### config.mk
export PLATFORM = ihp-sg13g2
export DESIGN_NAME = sram_rd_pipe
export DESIGN_NICKNAME = d
export VERILOG_FILES = /design/src/rtl/sram_pkg.sv /design/src/rtl/sram_dp_model_rd_pipe.sv
export SDC_FILE = /design/constraint.sdc
export NUM_CORES = 1
export LEC_CHECK = 0
export BUFFER_PORTS_ARGS = -buffer_cell sg13g2_buf_4
export CAP_MARGIN = 20
export CORE_MARGIN = 35
export CORE_UTILIZATION = 46
export CTS_CLUSTER_SIZE = 5
export DETAILED_ROUTE_END_ITERATION = 8
export GPL_TIMING_DRIVEN = 1
export PLACE_DENSITY = 0.8
export REMOVE_ABC_BUFFERS = 1
export SYNTH_ARGS = -nofsm -noshare
export SYNTH_HDL_FRONTEND = slang
export SYNTH_SLANG_ARGS = --single-unit
### constraint.sdc
create_clock -name clk -period 0.8 [get_ports clk]
set_input_delay 0.08 -clock clk [delete_from_list [all_inputs] [get_ports clk]]
set_output_delay 0.08 -clock clk [all_outputs]
set_load 0.03 [all_outputs]
### src/rtl/sram_pkg.sv
// Shared constants and the byte-merge helper for the dual-port SRAM model.
// be_merge works on a fixed maximum width; callers size-cast in and out.
package sram_pkg;
    localparam int RDW_OLD     = 0;
    localparam int RDW_NEW     = 1;
    localparam int RD_LAT_MAX  = 4;
    localparam int MERGE_W_MAX = 256;
    localparam int MERGE_BE_MAX = MERGE_W_MAX / 8;

    function automatic logic [MERGE_W_MAX-1:0] be_merge(
        input logic [MERGE_W_MAX-1:0]  old_w,
        input logic [MERGE_W_MAX-1:0]  new_w,
        input logic [MERGE_BE_MAX-1:0] be
    );
        logic [MERGE_W_MAX-1:0] res;
        res = old_w;
        for (int i = 0; i < MERGE_BE_MAX; i++) begin
            if (be[i]) res[8*i +: 8] = new_w[8*i +: 8];
        end
        return res;
    endfunction
endpackage

### src/rtl/sram_dp_model_rd_pipe.sv
// Per-port read pipeline: RD_LAT stages of {valid, data}; the last stage is
// the dout register, which only loads on a delivered read and so holds between reads.
module sram_rd_pipe
    import sram_pkg::*;
#(
    parameter int RD_LAT = 1,
    parameter int WIDTH  = 32
) (
    input  logic             clk,
    input  logic             rst_n,
    input  logic             issue,
    input  logic [WIDTH-1:0] din,
    output logic [WIDTH-1:0] dout,
    output logic             vld
);
    logic [RD_LAT-1:0] v_sr;
    logic [WIDTH-1:0]  d_sr [RD_LAT];

    always_ff @(posedge clk or negedge rst_n) begin
        if (!rst_n) begin
            v_sr <= '0;
            for (int i = 0; i < RD_LAT; i++) d_sr[i] <= '0;
        end else begin
            v_sr[0] <= issue;
            if (issue) d_sr[0] <= din;
            for (int i = 1; i < RD_LAT; i++) begin
                v_sr[i] <= v_sr[i-1];
                if (v_sr[i-1]) d_sr[i] <= d_sr[i-1];
            end
        end
    end

    assign vld  = v_sr[RD_LAT-1];
    assign dout = d_sr[RD_LAT-1];
endmodule

==> flow_results.org <==
** Run status
- Run status :: completed

** Final layout
- The finished layout holds 158 standard cells, fillers aside.
- Layout-stage area growth over the synthesis result :: 44.5%
- In the final design database the tool counted 188 nets.
- In the final layout, the share of cells above drive strength 1 is 53.8%.
- Most common library cell in the layout ignoring fill and taps :: sg13g2_buf_4
- The number of antenna diodes in the final layout is 0.
- In the layout the commonest cells are 76 x sg13g2_buf_4, 33 x sg13g2_dfrbpq_1, 30 x sg13g2_mux2_1.
- Final core utilization :: 70.7%

** Global route
- Number of antenna violations at the first check in global routing :: 0
- Congestion Overflow GR :: 0
- Global routing used 4.30% of the available tracks across all layers.
- The via count of the first global-routing pass is 955.
- The first global-routing pass estimated 8510 µm of wire.
- Entering global routing, the biggest net connects 9 pins.

** Clocking
- Level count of the clock H-tree :: 3
- Sink Count :: 33
- Number of buffers inserted by hold repair at cts :: 0
- After clock tree synthesis, the clock-pin slew on the worst setup and hold paths is 0.04 ns.
- In this run the post-CTS setup repair buffer count came out at 0.
- Clock tree root buffer cell :: sg13g2_buf_4
- Maximum count of clock buffers along a single path :: 2
- Total of cells resized after clock tree synthesis :: 0
- TritonCTS built the clock tree.
- Total clock buffers created by CTS :: 9
- Clock insertion delay at the later pin of the skew report :: 0.22 ns

** Pwr
- Across the VDD grid, the largest voltage drop is 6.32 mV.
- In this run the static leakage power is 123 nW.
- Overall power after layout :: 3.88 mW
- For this design the ratio of total power to cell area is 1130 nW/µm².

** Timing
- For this run, the top clock speed supported by timing is 1.61 GHz.
- For the final database, setup skew stands at 0 ns.
- At the pin with the least slew margin, the transition time is 0.168 ns.
- The final-report hold violation count is 0.
- Setup repair after global routing left no endpoint under its margin.
- The worst path in the final design needs a cycle of 0.623 ns, including I/O delays and setup.
- Final-report setup violation count :: 0
- After layout, the worst path uses 77.9% of the clock period.
- Setup total negative slack on the finished layout was measured at 0 ns.
- Slack of the critical path :: 0.177 ns
- Number of max-slew violations in the final report :: 0
- Max-fanout violation count :: 0
- Measured against its own limit, the worst slew margin works out to 93.3%.

** Synthesis
- Sequential-to-total area share from yosys stat :: 67.9%
- Yosys attributes the largest share of cell area to sg13g2_dfrbpq_1 68%, sg13g2_mux2_1 23%, sg13g2_buf_16 7.6%.
- Mapped Avg Cell Area :: 34.5 µm²
- For this run, the number of Yosys warnings is 1.
- Summing every instance area after synthesis gives 2380 µm².
- The cell count after synthesis came out at 69.
- Post-synth cell types :: 4
- After synthesis the netlist holds a flip-flop and latch count of 33.
- Share of the synthesized area in the top cell type :: 67.9%
- Post-synth top area cell :: sg13g2_dfrbpq_1

** Critical path
- For the worst setup path, the data required time is 0.72 ns.
- On the critical path, the stage with the largest delay is an instance of sg13g2_dfrbpq_1.
- Crit path buf inv count :: 1
- Worst Setup End Kind :: output port
- Arrival time worst endpoint :: 0.54 ns
- Crit path kind :: flop to output port
- Gate family responsible for the most delay along the worst path :: flip-flops
- CP max stage delay :: 0.20 ns
- Traced cell by cell, the critical path runs through buf_4.
- Largest fanout on the critical path :: 2
- The worst setup path is launched from a flop.

** Die
- Num rows :: 18
- Starting density of the core :: 49.0%
- Floorplan die area :: 20200 µm²
- Measured along the y axis, the die boundary spans 142 µm.
- Tap Count :: 0
- Die outline width :: 142 µm
- Core ar. :: 4870 µm²
- During I/O placement, the number of pins put on the boundary was 68.

** Drt
- In the routed layout, each cell is associated on average with a via count of 5.14.
- Wire length the detailed router placed on Metal2 :: 3500 µm
- Detailed routing placed a total of 0 µm of wire on Metal4.
- Metal3 Wirelength :: 2610 µm
- The count of nets left with antenna violations once routing finished came out at 0.
- Detailed-route wire length :: 6110 µm
- In the routed design, unresolved DRC markers number 0.
- Vias after detailed routing :: 812
- TritonRoute pass-1 iters :: 2
- After detailed routing, the average wire length per cell comes to 38.7 µm.
- The first routing iteration left 37 violations.

** Placed design
- IO Port Bufs :: 67
- Weighted congestion reported at the end of routability-driven placement :: 0.568
- Placement Setup Slack :: 0.124 ns
- The number of placed instances, taps included, is 142.
- Post-DP HPWL :: 5240 µm

** Worst hold path
- Min-Delay Path Class :: input pin to flop

** Flow run
- Across the run, the number of max-cap violations was 0.
[flip-flops by register name, summed over array words and instances, names as in the netlist]
| register | count |
|---|---|
| dout | 32 |
| vld | 1 |
[cell type report]
class	count	area [µm²]
sequential	33	1620
fill	207	1420
timing repair buffer	77	1070
multi-input combinational	32	584
clock buffer	9	131
clock inverter	7	38.1
[through the flow]
stage	instance area (µm²)	hold slack, ns
floorplan	2200	0.112
global placement	3270	0.274
detailed placement	3270	0.277
CTS	3440	0.0416
global route	3440	0.0311
finish	3440	0.0470
[worst paths after layout]
path                       depth (start not counted)  slack [ns]                    to                  from
setup / recovery                                   1        0.18               dout[7]   dout[7]$_DFFE_PN0P_
hold / removal                                     2        0.05  dout[20]$_DFFE_PN0P_               din[20]
hold reg to reg                                    1        0.32  dout[20]$_DFFE_PN0P_  dout[20]$_DFFE_PN0P_
max in group asynchronous                          2        0.54  dout[15]$_DFFE_PN0P_                 rst_n
min in group asynchronous                          1        0.07   dout[0]$_DFFE_PN0P_                 rst_n
setup reg to reg                                   1        0.36  dout[31]$_DFFE_PN0P_  dout[31]$_DFFE_PN0P_
[where the power goes]
part	internal, mW	total [mW]	switching, mW
Sequential	2.37	2.43	0.0577
Clock	0.437	0.837	0.400
Combinational	0.336	0.620	0.284
Total	3.14	3.88	0.741
[cells by family after synthesis]
group | synth area share (%)
flip-flops | 67.9
buffers and inverters | 7.62
multiplexers | 24.5
[per-layer routing]
| layer | global-route usage (%) | vias up | part of all wire (%) |
|---|---|---|---|
| Metal1 | - | 440 | - |
| Metal2 | 11.5 | 372 | 57 |
| Metal3 | 6.27 | 0 | 43 |
| Metal4 | 0 | 0 | 0 |
| Metal5 | 0 | - | 0 |
[cell usage after synthesis]
cell type         n
sg13g2_dfrbpq_1  33
sg13g2_mux2_1    30
sg13g2_buf_16     4
sg13g2_mux2_2     2
No activity file was read; power rests on OpenSTA's default activity.
